`src/rtl/odesa_pkg.sv`:
```
// -----------------------------------------------------------------------------
// odesa_pkg
// Shared types and helpers for the ODESA integrate-and-fire neuron.
//   state_t   : neuron FSM states (idle / firing / refractory)
//   calc_sw   : width of a trace sum, TW + clog2(P_N), so the sum cannot overflow
//   sat_add   : add that clamps at an upper bound (threshold ceiling)
//   floor_sub : subtract that clamps at a lower bound (threshold floor)
// -----------------------------------------------------------------------------
package odesa_pkg;

    typedef enum logic [1:0] {
        S_IDLE    = 2'd0,
        S_FIRE    = 2'd1,
        S_REFRACT = 2'd2
    } state_t;

    function automatic int calc_sw(input int n, input int tw);
        return tw + $clog2(n);
    endfunction

    // The 33-bit intermediate keeps the carry so the clamp cannot be fooled by wrap-around
    function automatic logic [31:0] sat_add(input logic [31:0] a,
                                            input logic [31:0] b,
                                            input logic [31:0] max_val);
        logic [32:0] s;
        s = {1'b0, a} + {1'b0, b};
        return (s > {1'b0, max_val}) ? max_val : s[31:0];
    endfunction

    function automatic logic [31:0] floor_sub(input logic [31:0] a,
                                              input logic [31:0] b,
                                              input logic [31:0] floor_val);
        if ((a < b) || ((a - b) < floor_val)) begin
            return floor_val;
        end
        return a - b;
    endfunction

endpackage

```
`src/rtl/odesa_neuron_trace_adder.sv`:
```
// -----------------------------------------------------------------------------
// trace_adder
// Registered unsigned sum of P_N synapse traces.
//   i_clk, i_rst_n : clock, asynchronous active-low reset
//   i_trace        : P_N concatenated traces, synapse k at [k*TW +: TW]
//   o_sum          : registered sum, SW bits wide (never overflows)
// -----------------------------------------------------------------------------
module trace_adder
    import odesa_pkg::*;
#(
    parameter int P_N  = 4,
    parameter int TW   = 16,
    localparam int SW  = calc_sw(P_N, TW)
) (
    input  logic              i_clk,
    input  logic              i_rst_n,
    input  logic [P_N*TW-1:0] i_trace,
    output logic [SW-1:0]     o_sum
);

    logic [SW-1:0] sum_c;

    always_comb begin
        sum_c = '0;
        for (int k = 0; k < P_N; k++) begin
            sum_c = sum_c + SW'(i_trace[k*TW +: TW]);
        end
    end

    always_ff @(posedge i_clk or negedge i_rst_n) begin
        if (!i_rst_n) begin
            o_sum <= '0;
        end else begin
            o_sum <= sum_c;
        end
    end

endmodule

```
`src/rtl/odesa_neuron.sv`:
```
// -----------------------------------------------------------------------------
// odesa_neuron
// Integrate-and-fire neuron with adaptive (homeostatic) threshold.
//   i_clk, i_rst_n : clock, asynchronous active-low reset
//   i_trace        : P_N concatenated synapse traces (TW bits each)
//   i_th_load      : load i_th_value (clamped to the floor) into the threshold
//   i_th_value     : threshold load value
//   o_spike        : one-cycle spike pulse
//   o_refract      : high while firing or refractory
//   o_sum          : registered trace sum
//   o_thresh       : current threshold
// The threshold rises by P_TH_INC on every spike (saturating) and relaxes by one
// LSB every P_TH_DECAY idle cycles, never below P_TH_MIN.
// -----------------------------------------------------------------------------
module odesa_neuron
    import odesa_pkg::*;
#(
    parameter int P_N        = 4,
    parameter int P_WIDTH    = 8,
    parameter int P_NBIT     = 8,
    parameter int P_REFRACT  = 4,
    parameter int P_TH_INIT  = 32768,
    parameter int P_TH_MIN   = 1024,
    parameter int P_TH_INC   = 2048,
    parameter int P_TH_DECAY = 64,
    localparam int TW        = P_WIDTH + P_NBIT,
    localparam int SW        = calc_sw(P_N, TW)
) (
    input  logic              i_clk,
    input  logic              i_rst_n,
    input  logic [P_N*TW-1:0] i_trace,
    input  logic              i_th_load,
    input  logic [SW-1:0]     i_th_value,
    output logic              o_spike,
    output logic              o_refract,
    output logic [SW-1:0]     o_sum,
    output logic [SW-1:0]     o_thresh
);

    localparam int          RW       = $clog2(P_REFRACT + 1);
    localparam int          DW       = $clog2(P_TH_DECAY + 1);
    localparam logic [31:0] TH_MAX32 = (32'd1 << SW) - 32'd1;
    localparam logic [SW-1:0] TH_MIN = SW'(P_TH_MIN);

    state_t         state;
    state_t         next_state;
    logic [RW-1:0]  refr_cnt;
    logic [DW-1:0]  decay_cnt;
    logic           fire_now;

    trace_adder #(
        .P_N (P_N),
        .TW  (TW)
    ) u_adder (
        .i_clk   (i_clk),
        .i_rst_n (i_rst_n),
        .i_trace (i_trace),
        .o_sum   (o_sum)
    );

    // Crossing test against the threshold as it stands this cycle; a load issued
    // in the same cycle only affects later comparisons.
    assign fire_now = (state == S_IDLE) && (o_sum >= o_thresh);

    always_ff @(posedge i_clk or negedge i_rst_n) begin
        if (!i_rst_n) begin
            state <= S_IDLE;
        end else begin
            state <= next_state;
        end
    end

    always_comb begin
        next_state = state;
        case (state)
            S_IDLE:    if (fire_now) next_state = S_FIRE;
            S_FIRE:    next_state = S_REFRACT;
            S_REFRACT: if (refr_cnt == '0) next_state = S_IDLE;
            default:   next_state = S_IDLE;
        endcase
    end

    // Loaded on the way out of S_FIRE so that P_REFRACT=1 yields a single
    // refractory cycle (counter already zero on entry).
    always_ff @(posedge i_clk or negedge i_rst_n) begin
        if (!i_rst_n) begin
            refr_cnt <= '0;
        end else if (state == S_FIRE) begin
            refr_cnt <= RW'(P_REFRACT - 1);
        end else if ((state == S_REFRACT) && (refr_cnt != '0)) begin
            refr_cnt <= refr_cnt - 1'b1;
        end
    end

    // Outputs decoded from the next state and registered, so o_spike and
    // o_refract line up with the state they describe.
    always_ff @(posedge i_clk or negedge i_rst_n) begin
        if (!i_rst_n) begin
            o_spike   <= 1'b0;
            o_refract <= 1'b0;
        end else begin
            o_spike   <= (next_state == S_FIRE);
            o_refract <= (next_state != S_IDLE);
        end
    end

    // Threshold homeostasis: load beats spike increment beats idle decay.
    always_ff @(posedge i_clk or negedge i_rst_n) begin
        if (!i_rst_n) begin
            o_thresh  <= SW'(P_TH_INIT);
            decay_cnt <= '0;
        end else if (i_th_load) begin
            o_thresh  <= (i_th_value < TH_MIN) ? TH_MIN : i_th_value;
            decay_cnt <= '0;
        end else if (fire_now) begin
            o_thresh  <= SW'(sat_add(32'(o_thresh), 32'(P_TH_INC), TH_MAX32));
            decay_cnt <= '0;
        end else if (state == S_IDLE) begin
            if (decay_cnt == DW'(P_TH_DECAY - 1)) begin
                decay_cnt <= '0;
                o_thresh  <= SW'(floor_sub(32'(o_thresh), 32'd1, 32'(P_TH_MIN)));
            end else begin
                decay_cnt <= decay_cnt + 1'b1;
            end
        end
    end

endmodule

```
`config.mk`:
```
export PLATFORM = asap7
export DESIGN_NAME = odesa_neuron
export DESIGN_NICKNAME = d
export VERILOG_FILES = /design/src/rtl/odesa_pkg.sv /design/src/rtl/odesa_neuron_trace_adder.sv /design/src/rtl/odesa_neuron.sv
export SDC_FILE = /design/constraint.sdc
export NUM_CORES = 1
export LEC_CHECK = 0
export BUFFER_PORTS_ARGS = -buffer_cell BUFx3_ASAP7_75t_R
export CAP_MARGIN = 0
export CORE_ASPECT_RATIO = 0.7
export CORE_MARGIN = 2
export CORE_UTILIZATION = 55
export CORNER = BC
export CTS_BUF_LIST = BUFx4_ASAP7_75t_R BUFx8_ASAP7_75t_R
export CTS_CLUSTER_SIZE = 30
export DETAILED_ROUTE_END_ITERATION = 12
export GPL_ROUTABILITY_DRIVEN = 1
export MAX_ROUTING_LAYER = M5
export PLACE_DENSITY = 0.83
export SYNTH_ARGS = -nofsm -noshare
export SYNTH_HDL_FRONTEND = slang
export SYNTH_SLANG_ARGS = --single-unit
```
`constraint.sdc`:
```
# times in ps, capacitances in fF
create_clock -name i_clk -period 568 [get_ports i_clk]
set_clock_uncertainty 10 [all_clocks]
set_input_delay 28.4 -clock i_clk [delete_from_list [all_inputs] [get_ports i_clk]]
set_output_delay 28.4 -clock i_clk [all_outputs]
set_load 5 [all_outputs]
```
## Word-level counts from Yosys, hierarchy flattened

Index checks and enable logic that the tools add are counted.

- Reduce and logical (&&, ||, !) cells: 11
- $lt $le $gt $ge: 5
- Eq/ne operators: 4
- Muxes and demuxes: 22
- $add $sub $neg: 7

Operators with widths:

| cell | number |
|---|---|
| $mux W18 | 8 |
| $add A18 B16 Y18 | 2 |
| $lt A32 B11 Y1 const B | 1 |
| $mux W7 | 4 |
| $add A18 B12 Y19 const B | 1 |
| $gt A19 B18 Y1 const B | 1 |
| $sub A18 B1 Y19 const B | 1 |
| $ge A18 B18 Y1 | 1 |
| $lt A18 B1 Y1 const B | 1 |
| $lt A18 B11 Y1 const B | 1 |
| $add A16 B16 Y17 | 1 |
| $reduce_bool A3 Y1 | 3 |
| $add A7 B1 Y7 const B | 1 |
| $eq A7 B6 Y1 const B | 1 |
| $mux W3 | 2 |
| $pmux W2 S3 | 1 |
| $mux W1 | 5 |
| $eq A2 B1 Y1 const B | 2 |
| $mux W2 | 2 |
| $reduce_bool A2 Y1 | 2 |
| $logic_not A3 Y1 | 1 |
| $sub A3 B1 Y3 const B | 1 |
| $eq A2 B2 Y1 const B | 1 |
| $logic_and A1 B1 Y1 | 2 |
| 3 further kinds | 3 |

- Output and inout bits: 38
- Bits in registers: 50

## Depth between registers and ports, before layout

Gate-level depths: netlist of run 1.

- Depth in word-level cells: 13
- Mapped depth: 21
- Gate-level depth less buffers: 21

## Modules after synthesis

A second synthesis of run 1 with hierarchy kept.

- Cell total of the unflattened synthesis: 563
- Area, all modules: 73.673 um^2

Modules (own cells, without submodules):

| module | instances | area each (um^2) | seq. area each (um^2) | cells each |
|---|---|---|---|---|
| odesa_neuron | 1 | 42.646 | 11.751 | 326 |
| trace_adder | 1 | 31.026 | 6.823 | 237 |

## Worst setup path before layout of run 1

OpenSTA, ideal clock, no wires.

- Path kind: input to register
- Start point: input port i_trace[16]
- End point: register u_adder.o_sum[16]
- Path buffers: 0
- Arrival: 478.5 ps
- Slack: 64.8 ps
- Data required time: 543.3 ps
- Stages: 19
- Cells stage by stage: OA211x2 -> OA211x2 -> OR5x1 -> AND5x1 -> OR5x1 -> AND4x1 -> MAJx2 -> MAJx2 -> XNOR2x2 -> FAx1 -> OR2x2 -> OA21x2 -> NAND2x1 -> AO221x1 -> NAND2x1 -> MAJx2 -> MAJx2 -> XOR2x2 -> XNOR2x2

- Word-level cells in the longest chain between the ends: 3

RTL lines:

| element | RTL line | RTL |
|---|---|---|
| start: declaration | odesa_neuron.sv:31 | `input logic [P_N*TW-1:0] i_trace,` |
| $add A16 B16 Y17 | odesa_neuron_trace_adder.sv:26 | `sum_c = sum_c + SW'(i_trace[k*TW +: TW]);` |
| $add A18 B16 Y18 (2 in a row) | odesa_neuron_trace_adder.sv:26 |  |
| net u_adder.sum_c[16] | odesa_neuron_trace_adder.sv:21 | `logic [SW-1:0] sum_c;` |
| end signal: assignment | odesa_neuron_trace_adder.sv:34 | `o_sum <= sum_c;` |
| end: declaration | odesa_neuron_trace_adder.sv:18 | `output logic [SW-1:0] o_sum` |

The timed path passes the listed nets, and every way through them passes these cells.
A chain may end at the register's enable or synchronous reset.

## Worst setup path after layout of run 1

Same ends and word-level chain as after synthesis.

==> results of run 1 <==
-- layout make-up --
type                            count  area [um2]  share of cell area, %
Tie cell                           49        2.14                   2.31
Inverter                           77        3.41                   3.67
Clock buffer                        5       0.510                  0.549
Clock inverter                      3       0.554                  0.596
Timing Repair Buffer              160        13.4                   14.5
Multi-Input combinational cell    415        52.3                   56.2
Tap cell                           70        2.04                   2.20
Sequential cell                    49        18.6                   20.0
-- flip-flops by register name, summed over array words and instances (netlist names) --
| name | count |
|---|---|
| state | 1 |
| o_refract | 1 |
| o_thresh | 18 |
| u_adder.o_sum | 18 |
| refr_cnt | 3 |
| o_spike | 1 |
| decay_cnt | 7 |
-- cell families (layout without fill, tap and decap cells) --
| logic type | after synthesis | after routing |
|---|---|---|
| AND/OR/NAND/NOR | 153 | 153 |
| AO/OA/AOI/OAI | 143 | 143 |
| buffers and inverters | 101 | 245 |
| XOR/XNOR | 74 | 74 |
| flip-flops | 49 | 49 |
| adder cells (fa/ha/maj) | 45 | 45 |
| other | 1 | 49 |
-- per-layer routing --
| metal | GRT usage [%] | vias up |
|---|---|---|
| M7 | - | - |
| M6 | - | 0 |
| M5 | 2.67 | 0 |
| M4 | 3.47 | 76 |
| M3 | 16.1 | 385 |
| M2 | 16.8 | 3224 |
| M1 | - | 2245 |
-- power groups by stage --
stage / logic (uW) / clock network (uW) / registers (uW)
3_5_place_dp: 956 / 0 / 301
5_1_grt: 1000 / 81.0 / 303
2_1_floorplan: 843 / 0 / 263
6_report: 963 / 76.4 / 299
3_3_place_gp: 945 / 0 / 299
4_1_cts: 963 / 77.2 / 297
-- cells in the final DEF (no fill, tap or decap), types with 4 or more instances in the layout --
cell / Yosys / layout
INVx1_ASAP7_75t_R: 74 / 74
AO22x1_ASAP7_75t_R: 7 / 7
AOI21x1_ASAP7_75t_R: 23 / 23
OR5x1_ASAP7_75t_R: 4 / 4
AND2x2_ASAP7_75t_R: 25 / 25
OA31x2_ASAP7_75t_R: 12 / 12
AND3x1_ASAP7_75t_R: 18 / 18
AOI22x1_ASAP7_75t_R: 12 / 12
BUFx4_ASAP7_75t_R: 0 / 5
BUFx2_ASAP7_75t_R: 12 / 38
OR3x1_ASAP7_75t_R: 15 / 15
OA21x2_ASAP7_75t_R: 15 / 15
OR2x2_ASAP7_75t_R: 31 / 31
AND4x1_ASAP7_75t_R: 4 / 4
OA211x2_ASAP7_75t_R: 15 / 15
XNOR2x2_ASAP7_75t_R: 52 / 52
AO21x1_ASAP7_75t_R: 22 / 22
MAJx2_ASAP7_75t_R: 26 / 26
DFFASRHQNx1_ASAP7_75t_R: 49 / 49
TIEHIx1_ASAP7_75t_R: 1 / 49
AO32x1_ASAP7_75t_R: 5 / 5
BUFx3_ASAP7_75t_R: 11 / 122
OAI21x1_ASAP7_75t_R: 5 / 5
AO221x1_ASAP7_75t_R: 11 / 11
XOR2x2_ASAP7_75t_R: 21 / 21
NAND2x1_ASAP7_75t_R: 18 / 18
OR4x1_ASAP7_75t_R: 7 / 7
NOR2x1_ASAP7_75t_R: 20 / 20
FAx1_ASAP7_75t_R: 19 / 19
-- worst reg2reg max path: cells and delay by family, from the launching register on --
family                 cells  stage delay [ps]
AO/OA/AOI/OAI              9              258
AND/OR/NAND/NOR            1               48
flip-flops                 1               60
buffers and inverters      1               23
-- through the flow --
| stage | total power (uW) | hold slack (ps) |
|---|---|---|
| finish | 1340 | 1.90 |
| global route | 1380 | 0.303 |
| CTS | 1340 | 0.886 |
| detailed placement | 1260 | 29.2 |
| global placement | 1240 | 29.7 |
| floorplan | 1110 | -7.39 |
-- how the worst max path moves through the flow --
| stage | start | endpoint | slack (ps) | cells after the start |
|---|---|---|---|---|
| final | i_trace[16] | u_adder.o_sum[16]$_DFF_PN0_ | 69 | 19 |
| after global routing | i_trace[16] | u_adder.o_sum[16]$_DFF_PN0_ | 58 | 19 |
| after CTS | i_trace[16] | u_adder.o_sum[16]$_DFF_PN0_ | 71 | 19 |
| after detailed placement | i_trace[16] | u_adder.o_sum[16]$_DFF_PN0_ | 23 | 19 |
| after global placement | i_trace[16] | u_adder.o_sum[16]$_DFF_PN0_ | 31 | 19 |
| after floorplan | i_trace[16] | u_adder.o_sum[16]$_DFF_PN0_ | 65 | 19 |
==> results.ini, run 1 <==
[pwr]
sequentialPowerShare_pct = 22.3
switching_share_pct = 44.8
vdd_ir_drop_max_uv = 4040
power.density_nw_per_um2 = 14400
clock_power_share_pct = 5.7
pwr-share-comb_pct = 72.0
switching_power_summed_over_all_nets_uw = 599
cellInternalPower_uw = 739
power.static_leakage_uw = 0.0559

[floorplan]
io_pins = 123
core_um2 = 132
floorplan.die.height_um = 13.9
placement_rows = 35
initial_core_util_pct = 57.8
dieArea_um2 = 251
die_width_um = 18.1

[yosys]
synth_adder_area_share_pct = 9.54
share_of_the_synthesized_area_in_compound_gates_ao_oa_aoi_oai_pct = 24.7
synth_seq_area_share_pct = 24.3
gate_count_post_synth = 566
post-synth-top-area-fraction_pct = 24.3
synth-xor-area-share_pct = 15.6
netlist_top_cells_count = INVx1_ASAP7_75t_R (74), XNOR2x2_ASAP7_75t_R (52), DFFASRHQNx1_ASAP7_75t_R (49)
yosysUniqueCellTypes = 46
synth-simple-area-share_pct = 18.7
primary_flip_flop_cell_chosen_by_synthesis_mapping = DFFASRHQNx1_ASAP7_75t_R
synth.most_common_cell = INVx1_ASAP7_75t_R
avgSynthCellArea_um2 = 0.135
synth_top_cell_by_area = DFFASRHQNx1_ASAP7_75t_R
syn-cell-area_um2 = 76.4
synth_comb_area_leader = compound AO/OA/AOI/OAI gates
synth_async_sr_flop_share_pct = 100
yosys-top-cells-area = DFFASRHQNx1_ASAP7_75t_R (24%), XNOR2x2_ASAP7_75t_R (11%), FAx1_ASAP7_75t_R (5.1%)
ys_ff_latch = 49
synth_warnings = 1

[final_layout]
finish.net_count = 861
postLayoutCellArea_um2 = 93.0
antenna_cells_inserted = 0
area_growth_syn_to_layout_pct = 21.7
final_cell_count_no_fill = 828
drive_gt1_share_pct = 50.9
finish.utilization_pct = 70.3
fillCellCount = 682

[placed_design]
port_buffers = 122
postPlaceCellArea_um2 = 89.1
place.gp.congestion = 0.694
half_perimeter_wire_length_of_the_detailed_placement_result_um = 1400
dpl_worst_slack_ps = 23.2
dp.cells = 782

[timing]
final-hold-violation-count = 0
finalMaxSlewViolations = 0
max_freq_mhz = 2000
layout_min_cycle_time_ps = 499
setup_viol = 0
worst_slew_margin_rel_pct = 38.8
setup_slack_ps = 69.0
rsz0062_at_grt = no
worst-slew-pin-transition_ps = 196
layout_worst_path_cycle_share_pct = 87.8
final_total_negative_setup_slack_ps = 0

[routing]
detailedRoute.firstIterationViolations = 167
residual_drc = 0
post_dr_wirelength_cell_um = 2.04
routed.top_layer = M5
drt_pre_antenna_iters = 4
routed_wl_um = 1690
viasPerCell = 7.16
ant_nets = 0
wirelength_m2_um = 561
m3WireLength_um = 818
detailroute.via_count = 5930
routed-wl-m4_um = 223

[global_route]
grt_start_max_net_pins = 47
track_usage_pct = 10.4
vias_in_the_first_global_route = 5693
grt_first_pass_wirelength_um = 2680
grt_overflow_total = 0

[clock_network]
cts_setup_buffers = 0
tritoncts = built
clock_path_buffers = 2
cts.root.buffer_cell = BUFx4_ASAP7_75t_R
cts_made_buffers = 5
cts_resizes = 0
number_of_hold_buffers_added_after_cts = 38
clkSlewWorstSetupHoldPaths_ps = 24
clk-insertion-delay-late_ps = 46
cts.sink_count = 49
htree_levels = 2

[setup_path]
start_kind = input pin
crit_path_class = input pin to flip-flop
critPathMaxFanout = 6
critical_path_arrival_ps = 521
critical_path.slowest_cell = FAx1_ASAP7_75t_R
worst_path_largest_cell_delay_ps = 92
timing.rr.end = o_thresh[10]$_DFFE_PN0P_
cp-end-kind = flip-flop
rr_worst_depth = 11
crit_family = simple AND/OR/NAND/NOR gates
cell_chain_critical_path = BUFx3 > OA211x2 > OA211x2 > OR5x1 > AND5x1 > OR4x1 > XOR2x2 > FAx1 > AND2x2 > INVx1 > AND3x1 > OA211x2 > OA21x2 > AO221x1 > NAND2x1 > MAJx2 > MAJx2 > XOR2x2 > XNOR2x2
critical_path_buf_inv_count = 2
crit_top_cell = OA211x2_ASAP7_75t_R
timing.reg2reg.setup_slack_ps = 155
timing.critical_path.required_ps = 590
critical_path.reg2reg.startpoint = o_thresh[0]$_DFFE_PN0P_

[hold_path]
worst_hold_path_type = input pin to flip-flop
hold_path_startpoint = i_th_value[16]
whs_endpoint = o_thresh[16]$_DFFE_PN0P_
min_path_cells = 3

[outcome]
outcome = completed

[run]
maxCapViolations = 0

Power figures use the tool's default switching activity.
==> run 2, diff against run 1 <==
--- a/config.mk
+++ b/config.mk
@@ -15,7 +15,6 @@
 export CTS_CLUSTER_SIZE = 30
 export DETAILED_ROUTE_END_ITERATION = 12
 export GPL_ROUTABILITY_DRIVEN = 1
-export MAX_ROUTING_LAYER = M5
 export PLACE_DENSITY = 0.83
 export SYNTH_ARGS = -nofsm -noshare
 export SYNTH_HDL_FRONTEND = slang
==> run 2 against run 1 <==
Final cell count shrank 0.12%. Combinational power about the same. Die area did not move. Total power grew 0.11%.
==> results.ini, run 2 (same netlist as run 1, synthesis figures left out) <==
[setup_path]
critical_path_buf_inv_count = 2  ; unchanged
timing.critical_path.required_ps = 591  ; about the same
rr_worst_depth = 11  ; unchanged
crit_top_cell = OA211x2_ASAP7_75t_R
critical_path.slowest_cell = FAx1_ASAP7_75t_R
crit_path_class = input pin to flip-flop
critical_path_arrival_ps = 520  ; about the same
cp-end-kind = flip-flop
timing.reg2reg.setup_slack_ps = 157  ; +2 ps
timing.rr.end = o_thresh[10]$_DFFE_PN0P_
cell_chain_critical_path = BUFx3 > OA211x2 > OA211x2 > OR5x1 > AND5x1 > OR4x1 > XOR2x2 > FAx1 > AND2x2 > INVx1 > AND3x1 > OA211x2 > OA21x2 > AO221x1 > NAND2x1 > MAJx2 > MAJx2 > XOR2x2 > XNOR2x2
start_kind = input pin
critical_path.reg2reg.startpoint = o_thresh[0]$_DFFE_PN0P_
worst_path_largest_cell_delay_ps = 91  ; about the same
crit_path_start = i_trace[16]
crit_family = simple AND/OR/NAND/NOR gates
critPathMaxFanout = 6  ; unchanged

[timing]
final-hold-violation-count = 0  ; unchanged
max_freq_mhz = 2010  ; +0.26%
layout_min_cycle_time_ps = 498  ; -1.30 ps
worst_slew_margin_rel_pct = 41.2  ; +2.4 points
setup_viol = 0  ; unchanged
final_total_negative_setup_slack_ps = 0  ; unchanged
hold_worst_slack_ps = 1.46  ; -0.448 ps
finalMaxSlewViolations = 0  ; unchanged
rsz0062_at_grt = no
worst-slew-pin-transition_ps = 188  ; -7.54 ps
layout_worst_path_cycle_share_pct = 87.6  ; -0.23 points

[global_route]
grt_first_pass_wirelength_um = 2710  ; +1.2%
grtUsagem4_pct = 3.37  ; -0.094 points
grt_start_max_net_pins = 44  ; -6.4%
global_route_m2_usage_pct = 17.0  ; +0.21 points
track_usage_pct = 7.99  ; -2.4 points
grt_overflow_total = 0  ; unchanged
vias_in_the_first_global_route = 5611  ; -1.4%
top_usage_layer = M2
grt_util_m3_pct = 16.5  ; +0.44 points

[floorplan]
io_pins = 123  ; unchanged
core_um2 = 132  ; unchanged
placement_rows = 35  ; unchanged
dieArea_um2 = 251  ; unchanged
initial_core_util_pct = 57.8  ; unchanged
floorplan.die.height_um = 13.9  ; unchanged
die_width_um = 18.1  ; unchanged

[routing]
viasPerCell = 7.21  ; +0.71%
residual_drc = 0  ; unchanged
drt_pre_antenna_iters = 4  ; unchanged
ant_nets = 0  ; unchanged
post_dr_wirelength_cell_um = 2.04  ; about the same
detailedRoute.firstIterationViolations = 127  ; -24%
routed_wl_um = 1690  ; about the same
detailroute.via_count = 5965  ; +0.59%

[clock_network]
cts_made_buffers = 5  ; unchanged
cts.sink_count = 49  ; unchanged
clock_path_buffers = 2  ; unchanged
clkSlewWorstSetupHoldPaths_ps = 23  ; about the same
cts_setup_buffers = 0  ; unchanged
clk-insertion-delay-late_ps = 46  ; about the same
tritoncts = built
number_of_hold_buffers_added_after_cts = 36  ; -5.3%
cts_resizes = 0  ; unchanged
htree_levels = 2  ; unchanged
cts.root.buffer_cell = BUFx4_ASAP7_75t_R

[final_layout]
area_growth_syn_to_layout_pct = 21.6  ; about the same
drive_gt1_share_pct = 50.9  ; -0.065 points
top_regs = o_thresh (18), u_adder.o_sum (18), decay_cnt (7)
finish.net_count = 860  ; -0.12%
antenna_cells_inserted = 0  ; unchanged
mostFrequentLayoutCell = BUFx3_ASAP7_75t_R
most-common-layout-cells = BUFx3_ASAP7_75t_R (122), INVx1_ASAP7_75t_R (74), XNOR2x2_ASAP7_75t_R (52), DFFASRHQNx1_ASAP7_75t_R (49), TIEHIx1_ASAP7_75t_R (49)

[outcome]
outcome = completed

[placed_design]
port_buffers = 122  ; unchanged
half_perimeter_wire_length_of_the_detailed_placement_result_um = 1400  ; +0.41%
place.gp.congestion = 0.634  ; -8.6%

[hold_path]
whs_endpoint = u_adder.o_sum[0]$_DFF_PN0_
hold_path_startpoint = i_trace[48]
min_path_cells = 4  ; +1
worst_hold_path_type = input pin to flip-flop

[pwr]
vdd_ir_drop_max_uv = 4630  ; +15%
power.static_leakage_uw = 0.0559  ; about the same
power.density_nw_per_um2 = 14400  ; +0.18%

[run]
maxCapViolations = 0  ; unchanged

==> run 2: cell count changes in the layout (fill, tap and decap cells not counted) <==
cell	delta
BUFx2_ASAP7_75t_R	-1
==> run 2: layout make-up <==
class,instances,area [um2]
sequential,49,18.6
inverter,77,3.41
timing repair buffer,159,13.4
multi-input combinational,415,52.3
clock inverter,3,0.554
tap,70,2.04
fill,676,39.3
tie,49,2.14
clock buffer,5,0.510
==> run 2: worst max-delay path by stage <==
stage,to,slack (ps),depth (start not counted)
6_report,u_adder.o_sum[16]$_DFF_PN0_,70,19
5_1_grt,u_adder.o_sum[16]$_DFF_PN0_,58,19
4_1_cts,u_adder.o_sum[16]$_DFF_PN0_,71,19
3_5_place_dp,u_adder.o_sum[16]$_DFF_PN0_,23,19
3_3_place_gp,u_adder.o_sum[16]$_DFF_PN0_,31,19
2_1_floorplan,u_adder.o_sum[16]$_DFF_PN0_,65,19
==> run 2: report_power, final <==
group	switching [uW]	internal [uW]
Combinational	465	499
Clock	50.6	26.7
Sequential	85.9	213
==> run 2: layer usage <==
layer | vias to the layer above | wire [um]
M6 | 0 | 0
M7 | - | 0
M5 | 0 | 64
M1 | 2246 | -
M4 | 71 | 221
M2 | 3236 | 565
M3 | 412 | 837
==> run 2: through the flow <==
stage                     std cells  setup WS (ps)  instance area, um2  util, %  total power (uW)
after global placement          782           30.7                89.1     67.4              1240
after global routing            827           58.3                92.9     70.3              1390
after floorplan                 614           64.8                78.5        -              1110
final                           827           70.3                92.9     70.3              1340
after CTS                       826           70.5                92.8     70.2              1340
after detailed placement        782           22.9                89.1     67.4              1260
==> run 2: tightest hold or removal path, stage by stage <==
cell and delay, ps:
BUFx3_ASAP7_75t_R 11, FAx1_ASAP7_75t_R 12, BUFx2_ASAP7_75t_R 14, INVx1_ASAP7_75t_R 5
==> run 3, diff against run 2 <==
--- a/config.mk
+++ b/config.mk
@@ -15,7 +15,8 @@
 export CTS_CLUSTER_SIZE = 30
 export DETAILED_ROUTE_END_ITERATION = 12
 export GPL_ROUTABILITY_DRIVEN = 1
-export PLACE_DENSITY = 0.83
+export PLACE_DENSITY_LB_ADDON = 0.15
+export SETUP_SLACK_MARGIN = 10.0
 export SYNTH_ARGS = -nofsm -noshare
 export SYNTH_HDL_FRONTEND = slang
 export SYNTH_SLANG_ARGS = --single-unit
==> run 3 against run 2 <==
Design area decreased by 0.49%. Register-to-register slack better by 7 ps. Total power shrank 0.32%. Setup slack got worse by 2.2 ps. Routed wire length grew 0.65%. Global-route usage grew 0.065 points. Combinational power barely moved. Core utilization fell by 0.34 points.
==> results.ini, run 3 (same netlist as run 1, synthesis figures left out) <==
[setup_path]
critPathMaxFanout = 6  ; unchanged
timing.critical_path.required_ps = 590  ; about the same
crit_family = simple AND/OR/NAND/NOR gates
critical_path_arrival_ps = 522  ; +2 ps
critical_path_buf_inv_count = 2  ; unchanged
start_kind = input pin
crit_path_class = input pin to flip-flop
cp-end-kind = flip-flop
worst_path_largest_cell_delay_ps = 92  ; about the same
critical_path.slowest_cell = FAx1_ASAP7_75t_R
crit_top_cell = OA211x2_ASAP7_75t_R
cell_chain_critical_path = BUFx3 > OA211x2 > OA211x2 > OR5x1 > AND5x1 > OR4x1 > XOR2x2 > FAx1 > AND2x2 > INVx1 > AND3x1 > OA211x2 > OA21x2 > AO221x1 > NAND2x1 > MAJx2 > MAJx2 > XOR2x2 > XNOR2x2

[clock_network]
tritoncts = built
htree_levels = 2  ; unchanged
cts.root.buffer_cell = BUFx4_ASAP7_75t_R
cts_resizes = 0  ; unchanged
clkSlewWorstSetupHoldPaths_ps = 22  ; about the same
clk-insertion-delay-late_ps = 45  ; about the same
cts_made_buffers = 5  ; unchanged
cts.sink_count = 49  ; unchanged
clock_path_buffers = 2  ; unchanged

[pwr]
cellInternalPower_uw = 737  ; -0.26%
switching_power_summed_over_all_nets_uw = 599  ; -0.40%
power.static_leakage_uw = 0.0557  ; -0.33%
switching_share_pct = 44.8  ; about the same
pwr-share-comb_pct = 72.4  ; +0.5 points
report.power.total_uw = 1340  ; -0.32%
power.density_nw_per_um2 = 14400  ; +0.17%
vdd_ir_drop_max_uv = 4330  ; -6.6%
clock_power_share_pct = 5.4  ; -0.4 points
sequentialPowerShare_pct = 22.3  ; about the same

[outcome]
outcome = completed

[routing]
post_dr_wirelength_cell_um = 2.06  ; +0.89%
ant_nets = 0  ; unchanged
detailedRoute.firstIterationViolations = 150  ; +18%
routed_wl_um = 1700  ; +0.65%
viasPerCell = 7.28  ; +0.86%
detailroute.via_count = 6002  ; +0.62%
drt_pre_antenna_iters = 4  ; unchanged
residual_drc = 0  ; unchanged

[timing]
hold_worst_slack_ps = 1.37  ; -0.0832 ps
setup_slack_ps = 68.1  ; -2.21 ps
rsz0062_at_grt = no
worst-slew-pin-transition_ps = 191  ; +3.21 ps
final-hold-violation-count = 0  ; unchanged
final_total_negative_setup_slack_ps = 0  ; unchanged
max_freq_mhz = 2000  ; -0.44%
layout_worst_path_cycle_share_pct = 88.0  ; +0.39 points
layout_min_cycle_time_ps = 500  ; +2.21 ps
setup_viol = 0  ; unchanged
worst_slew_margin_rel_pct = 40.2  ; -1.0 points
finalMaxSlewViolations = 0  ; unchanged

[final_layout]
multi_input_logic_area_um2 = 52.3  ; unchanged
seqCellArea_um2 = 18.6  ; unchanged
area_growth_syn_to_layout_pct = 21.0
antenna_cells_inserted = 0  ; unchanged
top_regs = o_thresh (18), u_adder.o_sum (18), decay_cnt (7)
fillCellCount = 700  ; +3.6%
most-common-layout-cells = BUFx3_ASAP7_75t_R (122), INVx1_ASAP7_75t_R (74), XNOR2x2_ASAP7_75t_R (52), DFFASRHQNx1_ASAP7_75t_R (49), TIEHIx1_ASAP7_75t_R (49)
drive_gt1_share_pct = 50.7  ; -0.13 points
finish.net_count = 858  ; -0.23%
mostFrequentLayoutCell = BUFx3_ASAP7_75t_R

[floorplan]
core_um2 = 132  ; unchanged
placement_rows = 35  ; unchanged
die_width_um = 18.1  ; unchanged
initial_core_util_pct = 57.8  ; unchanged
io_pins = 123  ; unchanged
floorplan.die.height_um = 13.9  ; unchanged
dieArea_um2 = 251  ; unchanged

[placed_design]
port_buffers = 122  ; unchanged
dpl_worst_slack_ps = 21.6  ; -1.30 ps
place.gp.congestion = 0.565  ; -11%
half_perimeter_wire_length_of_the_detailed_placement_result_um = 1380  ; -1.8%

[global_route]
grt_overflow_total = 0  ; unchanged
track_usage_pct = 8.05  ; +0.065 points
grt_start_max_net_pins = 49  ; +11%
vias_in_the_first_global_route = 5560  ; -0.91%
grt_first_pass_wirelength_um = 2710  ; unchanged

[hold_path]
worst_hold_path_type = input pin to flip-flop

[run]
maxCapViolations = 0  ; unchanged

-- run 3: cell count changes in the layout (fill, tap and decap cells not counted) --
| cell | before | now |
|---|---|---|
| INVx3_ASAP7_75t_R | 0 | 2 |
| INVx5_ASAP7_75t_R | 2 | 1 |
| CKINVDCx6p67_ASAP7_75t_R | 1 | 0 |
| BUFx2_ASAP7_75t_R | 37 | 35 |
-- run 3: area by class of cell --
| type | count | area share (%) |
|---|---|---|
| clock buffers | 5 | 0.552 |
| clock inverters | 3 | 0.268 |
| inverters | 77 | 3.69 |
| multi-input cells | 415 | 56.6 |
| flip-flops and latches | 49 | 20.1 |
| well taps | 70 | 2.21 |
| tie cells | 49 | 2.32 |
| repair buffers | 157 | 14.3 |
-- run 3: final timing paths --
kind                                     startpoint                          end  slack [ps]  cells after the start
setup / recovery                        i_trace[16]  u_adder.o_sum[16]$_DFF_PN0_          68                     19
hold / removal                          i_trace[48]   u_adder.o_sum[0]$_DFF_PN0_           1                      4
setup reg to reg            o_thresh[0]$_DFFE_PN0P_     o_thresh[10]$_DFFE_PN0P_         164                     11
hold reg to reg            decay_cnt[5]$_DFFE_PN0P_     decay_cnt[5]$_DFFE_PN0P_          31                      1
max in group asynchronous                   i_rst_n     o_thresh[15]$_DFFE_PN1P_         487                      3
min in group asynchronous                   i_rst_n      refr_cnt[2]$_DFFE_PN0P_           5                      3
-- run 3: repair_timing --
item,4_1_cts,5_1_grt
setup buffers,0,0
hold endpoints to repair,68,0
hold buffers,35,0
-- run 3: worst reg2reg max path, delay by kind of cell, from the launching register on --
kind	cells	stage delay [ps]
AOI/OAI and AO/OA	9	258
buffers and inverters	1	22
DFF	1	60
and+or+nand+nor	1	42
-- run 3: power by group through the flow --
stage / clock network (uW) / logic, uW / registers (uW)
after CTS: 72.9 / 967 / 297
final: 71.7 / 967 / 297
after detailed placement: 0 / 959 / 301
after floorplan: 0 / 843 / 263
after global placement: 0 / 950 / 299
after global routing: 76.1 / 1010 / 302
-- run 3: per-stage QoR --
step | instances | area, um2 | util (%)
4_1_cts | 825 | 92.4 | 69.9
5_1_grt | 825 | 92.4 | 69.9
3_3_place_gp | 782 | 89.1 | 67.4
3_5_place_dp | 782 | 89.1 | 67.4
2_1_floorplan | 614 | 78.5 | -
6_report | 825 | 92.4 | 69.9
-- run 3: per-layer routing --
layer	GRT usage, %	up-vias	wire length (um)
M4	3.45	79	202
M1	-	2238	-
M6	0	0	0
M5	2.19	2	78
M7	0	-	0
M3	15.0	394	775
M2	18.9	3289	645
